<file path="config.mk">
export PLATFORM = asap7
export DESIGN_NAME = chan_pipe_bridge
export DESIGN_NICKNAME = d
export VERILOG_FILES = /design/src/rtl/chan_pipe_bridge_pkg.sv /design/src/rtl/chan_pipe_fifo.sv /design/src/rtl/chan_pipe_bridge.sv
export SDC_FILE = /design/constraint.sdc
export NUM_CORES = 1
export LEC_CHECK = 0
export BUFFER_PORTS_ARGS = -buffer_cell BUFx2_ASAP7_75t_R
export CORE_MARGIN = 2
export CORE_UTILIZATION = 49
export CORNER = WC
export DETAILED_ROUTE_END_ITERATION = 16
export PLACE_DENSITY = 0.85
export RECOVER_POWER = 50
export REMOVE_ABC_BUFFERS = 1
export SETUP_SLACK_MARGIN = 5.0
export SYNTH_ARGS = -nofsm -noshare
export SYNTH_HDL_FRONTEND = slang
export SYNTH_HIERARCHICAL = 1
export SYNTH_MINIMUM_KEEP_SIZE = 0
export SYNTH_SLANG_ARGS = --single-unit
export TNS_END_PERCENT = 1
</file>
<file path="constraint.sdc">
# times in ps, capacitances in fF
create_clock -name clock -period 650 [get_ports clock]
set_input_delay 32.5 -clock clock [delete_from_list [all_inputs] [get_ports clock]]
set_output_delay 32.5 -clock clock [all_outputs]
set_load 1 [all_outputs]
</file>
<file path="src/rtl/chan_pipe_bridge_pkg.sv">
// Shared constants and helpers for the chan_pipe_bridge lanes.
// Flush support is controlled by the CHAN_PIPE_BRIDGE_FLUSH_EN macro (see chan_pipe_bridge.sv).
package chan_pipe_bridge_pkg;

    localparam int DEPTH_MAX    = 16;
    localparam int CHANNELS_MAX = 8;

    function automatic int cnt_width(input int depth);
        int w;
        w = $clog2(depth + 1);
        if (w < 1) begin
            w = 1;
        end else begin
            w = w;
        end
        return w;
    endfunction

    function automatic int ptr_next(input int ptr, input int depth);
        int nxt;
        if (ptr >= depth - 1) begin
            nxt = 0;
        end else begin
            nxt = ptr + 1;
        end
        return nxt;
    endfunction

endpackage

</file>
<file path="src/rtl/chan_pipe_fifo.sv">
// One lane of the bridge: DEPTH-entry circular buffer (DEPTH >= 1) with valid/ready on both sides.
// Outputs are taken from registered state only; flush gates the handshakes and rewinds the pointers.
module chan_pipe_fifo
    import chan_pipe_bridge_pkg::*;
#(
    parameter int WIDTH = 1,
    parameter int DEPTH = 2
) (
    input  logic                            clock,
    input  logic                            reset_n,
    input  logic                            flush,
    input  logic                            in_valid,
    output logic                            in_ready,
    input  logic [WIDTH-1:0]                in_data,
    output logic                            out_valid,
    input  logic                            out_ready,
    output logic [WIDTH-1:0]                out_data,
    output logic [cnt_width(DEPTH)-1:0]     count
);

    localparam int CW = cnt_width(DEPTH);
    localparam int PW = (DEPTH > 1) ? $clog2(DEPTH) : 1;

    logic [WIDTH-1:0] mem_r [DEPTH];
    logic [PW-1:0]    wr_ptr_r;
    logic [PW-1:0]    rd_ptr_r;
    logic [CW-1:0]    cnt_r;
    logic             full_s;
    logic             empty_s;
    logic             push_s;
    logic             pop_s;

    // Handshake qualifiers derived from registered occupancy, gated by flush.
    always_comb begin
        full_s    = (cnt_r == CW'(DEPTH));
        empty_s   = (cnt_r == {CW{1'b0}});
        in_ready  = !full_s && !flush;
        out_valid = !empty_s && !flush;
        push_s    = in_valid && in_ready;
        pop_s     = out_valid && out_ready;
        out_data  = mem_r[rd_ptr_r];
        count     = cnt_r;
    end

    // Storage, pointers and occupancy; a full lane refuses the push even when popping.
    always_ff @(posedge clock or negedge reset_n) begin
        if (!reset_n) begin
            wr_ptr_r <= {PW{1'b0}};
            rd_ptr_r <= {PW{1'b0}};
            cnt_r    <= {CW{1'b0}};
            for (int i = 0; i < DEPTH; i++) begin
                mem_r[i] <= {WIDTH{1'b0}};
            end
        end else if (flush) begin
            wr_ptr_r <= {PW{1'b0}};
            rd_ptr_r <= {PW{1'b0}};
            cnt_r    <= {CW{1'b0}};
        end else begin
            if (push_s) begin
                mem_r[wr_ptr_r] <= in_data;
                wr_ptr_r        <= PW'(ptr_next(int'(wr_ptr_r), DEPTH));
            end else begin
                wr_ptr_r        <= wr_ptr_r;
            end
            if (pop_s) begin
                rd_ptr_r <= PW'(ptr_next(int'(rd_ptr_r), DEPTH));
            end else begin
                rd_ptr_r <= rd_ptr_r;
            end
            case ({push_s, pop_s})
                2'b10:   cnt_r <= cnt_r + CW'(1'b1);
                2'b01:   cnt_r <= cnt_r - CW'(1'b1);
                default: cnt_r <= cnt_r;
            endcase
        end
    end

endmodule

</file>
<file path="src/rtl/chan_pipe_bridge.sv">
// Multi-lane valid/ready bridge: one chan_pipe_fifo per lane, or a wire bypass when DEPTH=0.
// Define CHAN_PIPE_BRIDGE_FLUSH_EN to add the per-lane flush input.
module chan_pipe_bridge
    import chan_pipe_bridge_pkg::*;
#(
    parameter int CHANNELS = 2,
    parameter int WIDTH    = 1,
    parameter int DEPTH    = 2
) (
    input  logic                                  clock,
    input  logic                                  reset_n,
`ifdef CHAN_PIPE_BRIDGE_FLUSH_EN
    input  logic [CHANNELS-1:0]                   flush,
`endif
    input  logic [CHANNELS-1:0]                   in_valid,
    output logic [CHANNELS-1:0]                   in_ready,
    input  logic [CHANNELS*WIDTH-1:0]             in_data,
    output logic [CHANNELS-1:0]                   out_valid,
    input  logic [CHANNELS-1:0]                   out_ready,
    output logic [CHANNELS*WIDTH-1:0]             out_data,
    output logic [CHANNELS*cnt_width(DEPTH)-1:0]  count
);

    localparam int CW = cnt_width(DEPTH);

    logic [CHANNELS-1:0] flush_s;

`ifdef CHAN_PIPE_BRIDGE_FLUSH_EN
    assign flush_s = flush;
`else
    assign flush_s = {CHANNELS{1'b0}};
`endif

    genvar gi;
    generate
        if (DEPTH == 0) begin : g_bypass
            for (gi = 0; gi < CHANNELS; gi++) begin : g_lane
                assign out_valid[gi]                = in_valid[gi] && !flush_s[gi];
                assign in_ready[gi]                 = out_ready[gi] && !flush_s[gi];
                assign out_data[gi*WIDTH +: WIDTH]  = in_data[gi*WIDTH +: WIDTH];
                assign count[gi*CW +: CW]           = {CW{1'b0}};
            end
        end else begin : g_buffered
            for (gi = 0; gi < CHANNELS; gi++) begin : g_lane
                chan_pipe_fifo #(
                    .WIDTH (WIDTH),
                    .DEPTH (DEPTH)
                ) u_fifo (
                    .clock     (clock),
                    .reset_n   (reset_n),
                    .flush     (flush_s[gi]),
                    .in_valid  (in_valid[gi]),
                    .in_ready  (in_ready[gi]),
                    .in_data   (in_data[gi*WIDTH +: WIDTH]),
                    .out_valid (out_valid[gi]),
                    .out_ready (out_ready[gi]),
                    .out_data  (out_data[gi*WIDTH +: WIDTH]),
                    .count     (count[gi*CW +: CW])
                );
            end
        end
    endgenerate

endmodule

</file>
Yosys cells after proc, flatten, opt, wreduce, memory -nomap -nowiden

Cells that the tools add are included.

Logic and storage cells: 70
Register bits after elaboration: 12
Input bits: 8

Bitwise operators: 4
Eq/ne operators: 6
Muxes and demuxes: 18
Add/subtract/negate cells: 8
Order comparisons: 10
Reduce and logical (&&, ||, !) cells: 14

Operators by type and width:

| operator                                                   | number |
|---|---|
| two-way mux 1 bit                                          | 12 |
| equality test 2 bit, second input constant                 | 4 |
| greater-or-equal comparator 2 bit, second input constant   | 4 |
| inverter 1 -> 2 bit                                        | 4 |
| case mux 2 bit (2 select lines)                            | 2 |
| logical AND 1 bit                                          | 6 |
| adder 1 bit, second input constant                         | 4 |
| adder 2 x 1 -> 2 bit, second input constant                | 2 |
| bitwise mux 2 bit                                          | 2 |
| equality test 2 x 1 -> 1 bit, second input constant        | 2 |
| greater-or-equal comparator 1 bit, second input constant   | 4 |
| logical NOT 1 bit                                          | 4 |
| logical NOT 2 bit                                          | 2 |
| less-than comparator 2 x 1 -> 1 bit, second input constant | 2 |
| nonzero test 2 bit                                         | 2 |
| subtractor 2 x 1 -> 2 bit, second input constant           | 2 |
| demux 1 bit (select 1 bit)                                 | 2 |

Longest topological paths before layout

Gate-level depths: netlist of the first run.

Word-level depth: 6
Depth in mapped cells: 4
Gate-level depth less buffers: 4

Cells and area by module

Netlist of the first run, hierarchy kept.

By module, submodules not included:

| module           | cells an instance | instances | area an instance (um2) |
|---|---|---|---|
| chan_pipe_fifo   | 42                | 2         | 5.409 |
| chan_pipe_bridge | 1                 | 1         | 0.044 |

Worst setup path before layout of the first run

OpenSTA, ideal clock, no wires.

Path type: register to register
Start: reg g_buffered.g_lane[0].u_fifo.cnt_r[0]
End: reg g_buffered.g_lane[0].u_fifo.wr_ptr_r
Setup time: 35.7 ps
Setup slack: 344.6 ps
Data required time: 614.3 ps
Arrival time: 269.7 ps
Path buffers: 0
Stages on the path, launching flop included: 5
Cells stage by stage: DFFASRHQNx1 -> INVx4 -> OA211x2 -> OR3x1 -> NAND2x2

Longest elaborated chain between the ends: 3

Ends and longest elaborated chain:

| what                   | line                 | source |
|---|---|---|
| from (decl)            | chan_pipe_fifo.sv:27 | `logic [CW-1:0] cnt_r;` |
| from (signal assigned) | chan_pipe_fifo.sv:50 | `cnt_r <= {CW{1'b0}};` |
| from (signal assigned) | chan_pipe_fifo.sv:57 | `cnt_r <= {CW{1'b0}};` |
| from (signal assigned) | chan_pipe_fifo.sv:71 | `2'b10: cnt_r <= cnt_r + CW'(1'b1);` |
| equality test 2 bit    | chan_pipe_fifo.sv:35 | `full_s = (cnt_r == CW'(DEPTH));` |
| logical NOT 1 bit      | chan_pipe_fifo.sv:37 | `in_ready = !full_s && !flush;` |
| logical AND 1 bit      | chan_pipe_fifo.sv:39 | `push_s = in_valid && in_ready;` |
| to (signal assigned)   | chan_pipe_fifo.sv:48 | `wr_ptr_r <= {PW{1'b0}};` |
| to (signal assigned)   | chan_pipe_fifo.sv:55 | `wr_ptr_r <= {PW{1'b0}};` |
| to (signal assigned)   | chan_pipe_fifo.sv:61 | `wr_ptr_r <= PW'(ptr_next(int'(wr_ptr_r), DEPTH));` |
| to (decl)              | chan_pipe_fifo.sv:25 | `logic [PW-1:0] wr_ptr_r;` |

No other way between the ends.
A chain may end at the register's enable or synchronous reset.

Worst setup path after layout of the first run

Start: reg g_buffered.g_lane[1].u_fifo.cnt_r[1]
End: out in_ready[1]

Longest elaborated chain between the ends: 2

Ends and longest elaborated chain:

| what                   | line                   | source |
|---|---|---|
| from (decl)            | chan_pipe_fifo.sv:27   |  |
| from (signal assigned) | chan_pipe_fifo.sv:50   |  |
| from (signal assigned) | chan_pipe_fifo.sv:57   |  |
| from (signal assigned) | chan_pipe_fifo.sv:71   |  |
| equality test 2 bit    | chan_pipe_fifo.sv:35   |  |
| logical NOT 1 bit      | chan_pipe_fifo.sv:37   |  |
| to (decl)              | chan_pipe_bridge.sv:16 | `output logic [CHANNELS-1:0] in_ready,` |

No other way between the ends.

==> impl_results.md, run 1 <==
- Status: completed
- CP cell instances: INVx2 > AND2x2 > NOR2x1 > BUFx2
- M2 WL: 76 um
- CP max FO: 6
- CP Launch Type: flip-flop
- Leakage power: roughly 140 nW
- P per Cell Area: 3125 mW/mm^2
- Achievable Freq: 2.951 GHz
- Worst path buffer plus inverter count: 2
- Total number of yosys warnings: 34
- Area growth syn-to-layout: 31.41%
- R2r endpoint: g_buffered.g_lane[0].u_fifo/wr_ptr_r$_DFFE_PN0P_
- # IOs: 18
- Vias in the first global route: 753
- Highest-delay cell along the critical path: DFFASRHQNx1
- CP arrival: 306 ps
- GRT overflow: 0
- Sink Count: 12
- Top delay family on crit path: flip-flops
- Final setup vio count: 0
- Tot Pwr: 0.04461 mW
- Netlist cell types: 19
- Synth Instances: between 80 and 90
- Crit path required time: 618 ps
- Final period util: 52.13%
- Max-slew violations: 0
- Drt pass-1 iters: 2
- First-pass GRT wire length: 327 um
- Critical R2R Launch: g_buffered.g_lane[0].u_fifo/count[0]$_DFFE_PN0P_
- Relative slew margins: 70.35%
- Cell area after synthesis: around 11 sq um
- Max stage delay on crit path: between 100 and 150 ps
- Worst-skew pair later-pin latency: 61 ps
- Die width: 8.708 um
- GRT Total Usage: 3.278%
- CTS tree: done
- Setup CP Type: reg -> out
- Area leader, netlist: DFFASRHQNx1
- Die H: 8.708 um
- ANT cells: 0
- Clk_skew: 5.816 ps
- RSZ-0062 raised after global routing: false
- Worst setup EP type: primary output
- Setup_tns: 0 ps
- Flip-flop and latch area: around 4.5 sq um
- Initial Util: between 50% and 60%
- Reg clk slew, reported paths: around 38 ps
- Worst path depth: 4
- HPWL after detailed placement: 158.9 um
- Flip-flop and latch count after synthesis: 12
- # DRC: 0
- Worst setup path startpoint: g_buffered.g_lane[1].u_fifo/count[1]$_DFFE_PN0P_
- Share of layout cells above drive strength 1: 43.55%
- FP Rows: 16
- Filler cell count: between 100 and 150
- Sequential area share after synthesis: 41.88%
- M4 wire len: 8 um
- Die area: between 70 and 80 sq um
- VDD IR max: 1669 uV
- Crit path capture: in_ready[1]
- WL/cell: 1.244 um
- Num CTS Buffers: 3
- Tightest Hold Check Type: in -> async
- Max-cap violations: 0
- Total Wirelength: approximately 190 um
- Vias per cell: between 5 and 6
- Root Buffer: BUFx2
- Post-Synthesis Mean Instance Area: roughly 0.13 sq um
- M3 routed wirelength: between 90 and 100 um
- Routed Antenna Nets: 0
- Crit path time final: 338.9 ps
- GPL Wtd Cong: 0.5205
- Port Buffers: 17
- Core area: 20.06 sq um
- Min Hold Slack: around 15 ps
- Worst slew pin tran: 94.87 ps
- Yosys top cell area share: 41.88%
- NumNets Final: 133
- Via Count: 821
- Synth area leaders: DFFASRHQNx1 42%, NAND2x1 8.9%, OA21x2 8.5%, OA211x2 6.4%, INVx1 4.4%
- Largest net degree at the start of global routing: 13
- Clock buffer depth: 2
- Max H-tree Level: 1
- R2R cell count: 4
- Post-CTS Resized: 0
- R2R Setup Slk: between 300 and 400 ps
- Fin. Hold Viols: 0
- Multi-input logic area: 5.351 sq um
- Initial DRC count: 22
cells in the mapped netlist (all sizes together):
library cell / number
OR3: 4
NAND2: 13
OR2: 1
DFFASRHQN: 12
AND2: 4
AO21: 6
NOR2: 3
TIEHI: 2
OA211: 6
OA21: 9
AOI21: 1
TIELO: 1
INV: 16
AND3: 5
XOR2: 2
layout make-up:
cell class                      count  area share (%)
Clock buffer                        4           2.758
Inverter                           16           5.822
Multi-Input combinational cell     54           37.49
Sequential cell                    12           31.87
Tap cell                           32           6.537
Tie cell                           19           5.822
Timing Repair Buffer               19           9.704
how the worst min path moves through the flow:
stage | to | cells after the start | slack [ps] | start
floorplan | g_buffered.g_lane[0].u_fifo/count[0]$_DFFE_PN0P_ | 0 | 4 | reset_n
global placement | g_buffered.g_lane[0].u_fifo/wr_ptr_r$_DFFE_PN0P_ | 1 | 44 | reset_n
detailed placement | g_buffered.g_lane[0].u_fifo/wr_ptr_r$_DFFE_PN0P_ | 1 | 45 | reset_n
CTS | g_buffered.g_lane[1].u_fifo/mem_r[1]$_DFFE_PN0P_ | 3 | 16 | reset_n
global route | g_buffered.g_lane[1].u_fifo/wr_ptr_r$_DFFE_PN0P_ | 3 | 15 | reset_n
finish | g_buffered.g_lane[1].u_fifo/rd_ptr_r$_DFFE_PN0P_ | 3 | 15 | reset_n
logic make-up after synthesis:
logic type / count (synthesis) / synth area share, %
simple gates: 30 / 25.23
compound gates: 22 / 21.07
buf+inv: 16 / 7.651
flops: 12 / 41.88
other cells: 3 / 1.208
xor+xnor: 2 / 2.953
per-layer routing:
metal	vias up	part of all wire (%)	GRT usage, %
M7	-	0	0
M6	0	0	0
M5	0	4.6	1.401
M4	17	4.1	1.330
M3	27	51	6.635
M2	446	39	6.537
M1	331	-	-
tightest hold or removal path: stages:
cell	delay (ps)
BUFx2	19
BUFx2	23
BUFx2	51
power breakdown:
part	total [mW]	switching [mW]	internal, mW
registers	0.0177	0.00201	0.0156
clock network	0.0135	0.00582	0.00771
logic	0.0134	0.00605	0.00727
sequential cells by signal, indices dropped and copies added (netlist names):
name / flops
g_buffered.g_lane.u_fifo/mem_r: 4
g_buffered.g_lane.u_fifo/wr_ptr_r: 2
g_buffered.g_lane.u_fifo/count: 4
g_buffered.g_lane.u_fifo/rd_ptr_r: 2
layout by cell type (no fill, tap or decap), drive strengths merged:
cell type  count
INV           16
BUF           23
OA21           9
AND2           4
AO21           6
OR2            1
XOR2           2
OA211          6
OR3            4
AOI21          1
TIELO          7
NAND2         13
NOR2           3
AND3           5
TIEHI         12
DFFASRHQN     12
through the flow:
stage / utilization, % / area, sq um / std cells / worst slack, ps
global route: 71.15 / 14.27 / 156 / 296.4
global placement: 68.46 / 13.73 / 150 / 342.7
finish: 71.15 / 14.27 / 156 / 311.1
floorplan: - / 11.56 / 101 / 344.6
detailed placement: 68.46 / 13.73 / 150 / 336.8
CTS: 71.15 / 14.27 / 156 / 310.6
timing repair:
action / in CTS / in global routing
setup buffers: 0 / 0
hold endpoints to repair: 12 / 0
hold buffers: 2 / 0
Note: power is estimated with default switching activity, not from simulation.
==> inputs of run 2 (changes only) <==
--- a/config.mk
+++ b/config.mk
@@ -5,6 +5,7 @@
 export SDC_FILE = /design/constraint.sdc
 export NUM_CORES = 1
 export LEC_CHECK = 0
+export ABC_AREA = 1
 export BUFFER_PORTS_ARGS = -buffer_cell BUFx2_ASAP7_75t_R
 export CORE_MARGIN = 2
 export CORE_UTILIZATION = 49
==> constraint.sdc (replaced) <==
# times in ps, capacitances in fF
create_clock -name clock -period 310 [get_ports clock]
set_input_delay 15.5 -clock clock [delete_from_list [all_inputs] [get_ports clock]]
set_output_delay 15.5 -clock clock [all_outputs]
set_load 1 [all_outputs]
==> run 2 against run 1 <==
Effect of this change:
- the flow now finishes with violations (setup timing)
- flip-flop and latch count is the same
- global-route usage up 0.70 points
- total power rose to 5.5 times the previous value
- sequential share of layout area decreased by 8.6 points
- non-clock buffer count rose by 23
- synthesized cell count is 31% higher
- first-iteration DRC count fell by 50%
- die area up 20%
- sequential power grew to 3.6 times the previous value
- final cell count grew 28%
- synthesized area rose by 39%
- wire length is 41% higher
- largest power group is now combinational logic
==> impl_results.md, run 2 <==
- Status: complete, but fails checks
- Failing checks: setup timing
- Tot Pwr: 0.2470 mW (+450%)
- Total number of yosys warnings: 34 (unchanged)
- Die width: 9.546 um (+9.6%)
- Switch Pwr: 0.1016 mW (+630%)
- Sequential area share after synthesis: 30.17% (-12 points)
- CTS tree: done
- Cell internal pwr: 0.1452 mW (+370%)
- Reg clk slew, reported paths: 35 ps (-4 ps)
- Worst setup EP type: flip-flop
- Area growth syn-to-layout: 29.69%
- FP Rows: 19 (+3)
- Dpl cell area: 18.31 sq um (+33%)
- Commonest non-fill, non-tap cell in the layout: BUFx2
- Yosys top cell area share: 30.17% (-12 points)
- GRT Total Usage: 3.975% (+0.70 points)
- Crit path time final: between 300 and 400 ps
- RSZ-0062 raised after global routing: true
- Vias per cell: 5.245 (-0.34%)
- WL/cell: 1.365 um (+9.8%)
- Top FF cell, synth: DFFASRHQNx1
- Synth cell count leaders: 18 x NOR2x1, 12 x DFFASRHQNx1, 11 x INVx1
- Synth Instances: 111 (+31%)
- HPWL after detailed placement: 225.5 um (+42%)
- Max-cap violations: 0 (unchanged)
- Vias in the first global route: 1080 (+43%)
- Post-synthesis xor/xnor area fraction: 2.128% (-0.83 points)
- CP max FO: 5 (-1)
- Synth area leaders: DFFASRHQNx1 30%, NOR2x1 10%, NAND2x2 8.7%, OAI21x1 7.0%, AOI21x1 5.4%
- Design Area, Final: 19.55 sq um (+37%)
- Clock buffer depth: 2 (unchanged)
- M3 routed wirelength: 145 um (+46%)
- Core area: 27.98 sq um (+39%)
- Achievable Freq: 3.050 GHz
- Via Count: 1049 (+28%)
- First-pass GRT wire length: 465 um (+42%)
- Initial DRC count: 11 (-50%)
- Combinational Power Share: 62.9% (+33 points)
- Final setup vio count: 8 (+8)
- Initial Util: 53.88% (-0.26 points)
- Post-synthesis adder-cell area fraction: 0% (unchanged)
- Largest net degree at the start of global routing: 13 (unchanged)
- Root Buffer: BUFx2
- Port Buffers: 17 (unchanged)
- GPL Wtd Cong: 0.5227 (+0.42%)
- CP Launch Type: flip-flop
- Worst-skew pair later-pin latency: 60 ps (about the same)
- Routed Antenna Nets: 0 (unchanged)
- Worst slew pin tran: 89.36 ps (-5.517 ps)
- ANT cells: 0 (unchanged)
- Drt pass-1 iters: 2 (unchanged)
- Setup CP Type: reg -> reg
- Simple-Gate Fraction of Synth Area: 34.14% (+8.9 points)
- Largest family of logic cells by synthesized area: simple AND/OR/NAND/NOR gates
- Cell area after synthesis: 15.08 sq um (+39%)
- Placed cell count: 188 (+25%)
- Share of layout cells above drive strength 1: 41.36% (-2.2 points)
- CP arrival: 362 ps (+55 ps)
- Flip-flop and latch count after synthesis: 12 (unchanged)
- Switching Share: 41.13% (+10 points)
- Num CTS Buffers: 3 (unchanged)
- Tightest Hold Check Type: in -> reg
- M2 WL: 85 um (+12%)
- Asr flop ratio synth: 100.0% (unchanged)
- M4 wire len: 29 um (+260%)
- Setup_tns: -76.18 ps (-76.18 ps)
- Sink Count: 12 (unchanged)
- GRT overflow: 0 (unchanged)
- Relative slew margins: 72.08% (+1.7 points)
- Final worst slack: -17.92 ps (-329.0 ps)
- P per Cell Area: 12640 mW/mm^2 (+300%)
- Fin. Hold Viols: 0 (unchanged)
- # IOs: 18 (unchanged)
- Top-count cell post-synth: NOR2x1
- Final period util: 105.8%
- Most frequent cells in the layout: 30 x BUFx2, 17 x NOR2x1, 12 x DFFASRHQNx1, 12 x TIEHIx1
- Die H: 9.546 um (+9.6%)
- Crit path required time: 344 ps (-274 ps)
- Clock Power Share: 11.4% (-19 points)
- Clk_skew: 4.041 ps (-1.775 ps)
- Netlist cell types: 25 (+6)
- Post-Synthesis Mean Instance Area: 0.1358 sq um (+6.3%)
- Total Wirelength: 273 um (+41%)
- Max-slew violations: 0 (unchanged)
- Area leader, netlist: DFFASRHQNx1
- Die area: 91.13 sq um (+20%)
- # DRC: 0 (unchanged)
- Max H-tree Level: 1 (unchanged)
- VDD IR max: 7393 uV (+340%)
- Reg power frac: 25.7% (-14 points)
- Compound-Gate Fraction of Synth Area: 18.86% (-2.2 points)
- Final Non-Filler Cells: 200 (+28%)
- Leakage power: 200.0 nW (+45%)
- Post-Place Setup Slack: -21.14 ps (-358.0 ps)
- NumNets Final: 171 (+29%)
run 2: repair_timing:
action / CTS / global route
pin swaps: 4 / 3
endpoints found under the hold margin: 14 / 0
resized for setup: 4 / 6
setup endpoints to repair: 12 / 16
setup buffers: 4 / 0
hold buffers: 4 / 0
run 2: layer usage:
layer / up-vias / track usage, % / part of all wire (%)
M7: - / 0 / 0
M3: 48 / 8.390 / 53
M1: 431 / - / -
M6: 0 / 0 / 0
M4: 15 / 2.446 / 11
M5: 0 / 1.238 / 4.4
M2: 555 / 7.239 / 31
run 2: path summary, 6_finish.rpt:
path | cells past startpoint | end | from | slack [ps]
max | 6 | g_buffered.g_lane[1].u_fifo/count[1]$_DFFE_PN0P_ | g_buffered.g_lane[1].u_fifo/count[0]$_DFFE_PN0P_ | -18
max reg2reg | 6 | g_buffered.g_lane[1].u_fifo/count[1]$_DFFE_PN0P_ | g_buffered.g_lane[1].u_fifo/count[0]$_DFFE_PN0P_ | -18
max in group asynchronous | 4 | g_buffered.g_lane[1].u_fifo/count[0]$_DFFE_PN0P_ | reset_n | 257
min in group asynchronous | 4 | g_buffered.g_lane[0].u_fifo/mem_r[0]$_DFFE_PN0P_ | reset_n | 24
min reg2reg | 1 | g_buffered.g_lane[0].u_fifo/mem_r[1]$_DFFE_PN0P_ | g_buffered.g_lane[0].u_fifo/mem_r[1]$_DFFE_PN0P_ | 83
min | 4 | g_buffered.g_lane[1].u_fifo/mem_r[1]$_DFFE_PN0P_ | in_data[1] | 5
run 2: cells by family (layout without fill, tap and decap cells):
logic type,count (synthesis),count (layout)
compound gates,25,25
xor+xnor,2,2
buf+inv,22,62
flops,12,12
other cells,3,14
simple gates,47,47
run 2: final cells by class:
| type | count | area [sq um] |
|---|---|---|
| Sequential cell | 12 | 4.549 |
| Clock buffer | 4 | 0.3937 |
| Tap cell | 38 | 1.108 |
| Timing Repair Buffer | 42 | 3.514 |
| Tie cell | 14 | 0.6124 |
| Fill cell | 131 | 8.427 |
| Multi-Input combinational cell | 74 | 8.427 |
| Inverter | 16 | 0.9477 |
run 2: power by group through the flow:
| stage | registers, mW | logic [mW] | clock network (mW) |
|---|---|---|---|
| global placement | 0.0643 | 0.141 | 0 |
| floorplan | 0.0737 | 0.0881 | 0 |
| detailed placement | 0.0646 | 0.144 | 0 |
| CTS | 0.0634 | 0.154 | 0.0285 |
| finish | 0.0634 | 0.156 | 0.0281 |
| global route | 0.0643 | 0.163 | 0.0299 |
run 2: critical path, cell delays in order (launching register included):
cell	delay (ps)
DFFASRHQNx1	124
BUFx3	47
XNOR2x2	49
OAI21x1	20
NOR2x1	19
NOR2x1	25
NAND2x2	17
run 2: stage by stage:
step / hold slack (ps) / util [%]
4_1_cts: 4.090 / 69.57
3_5_place_dp: 28.72 / 65.45
6_report: 5.169 / 69.88
3_3_place_gp: 28.56 / 65.45
2_1_floorplan: -12.75 / -
5_1_grt: 3.106 / 69.88
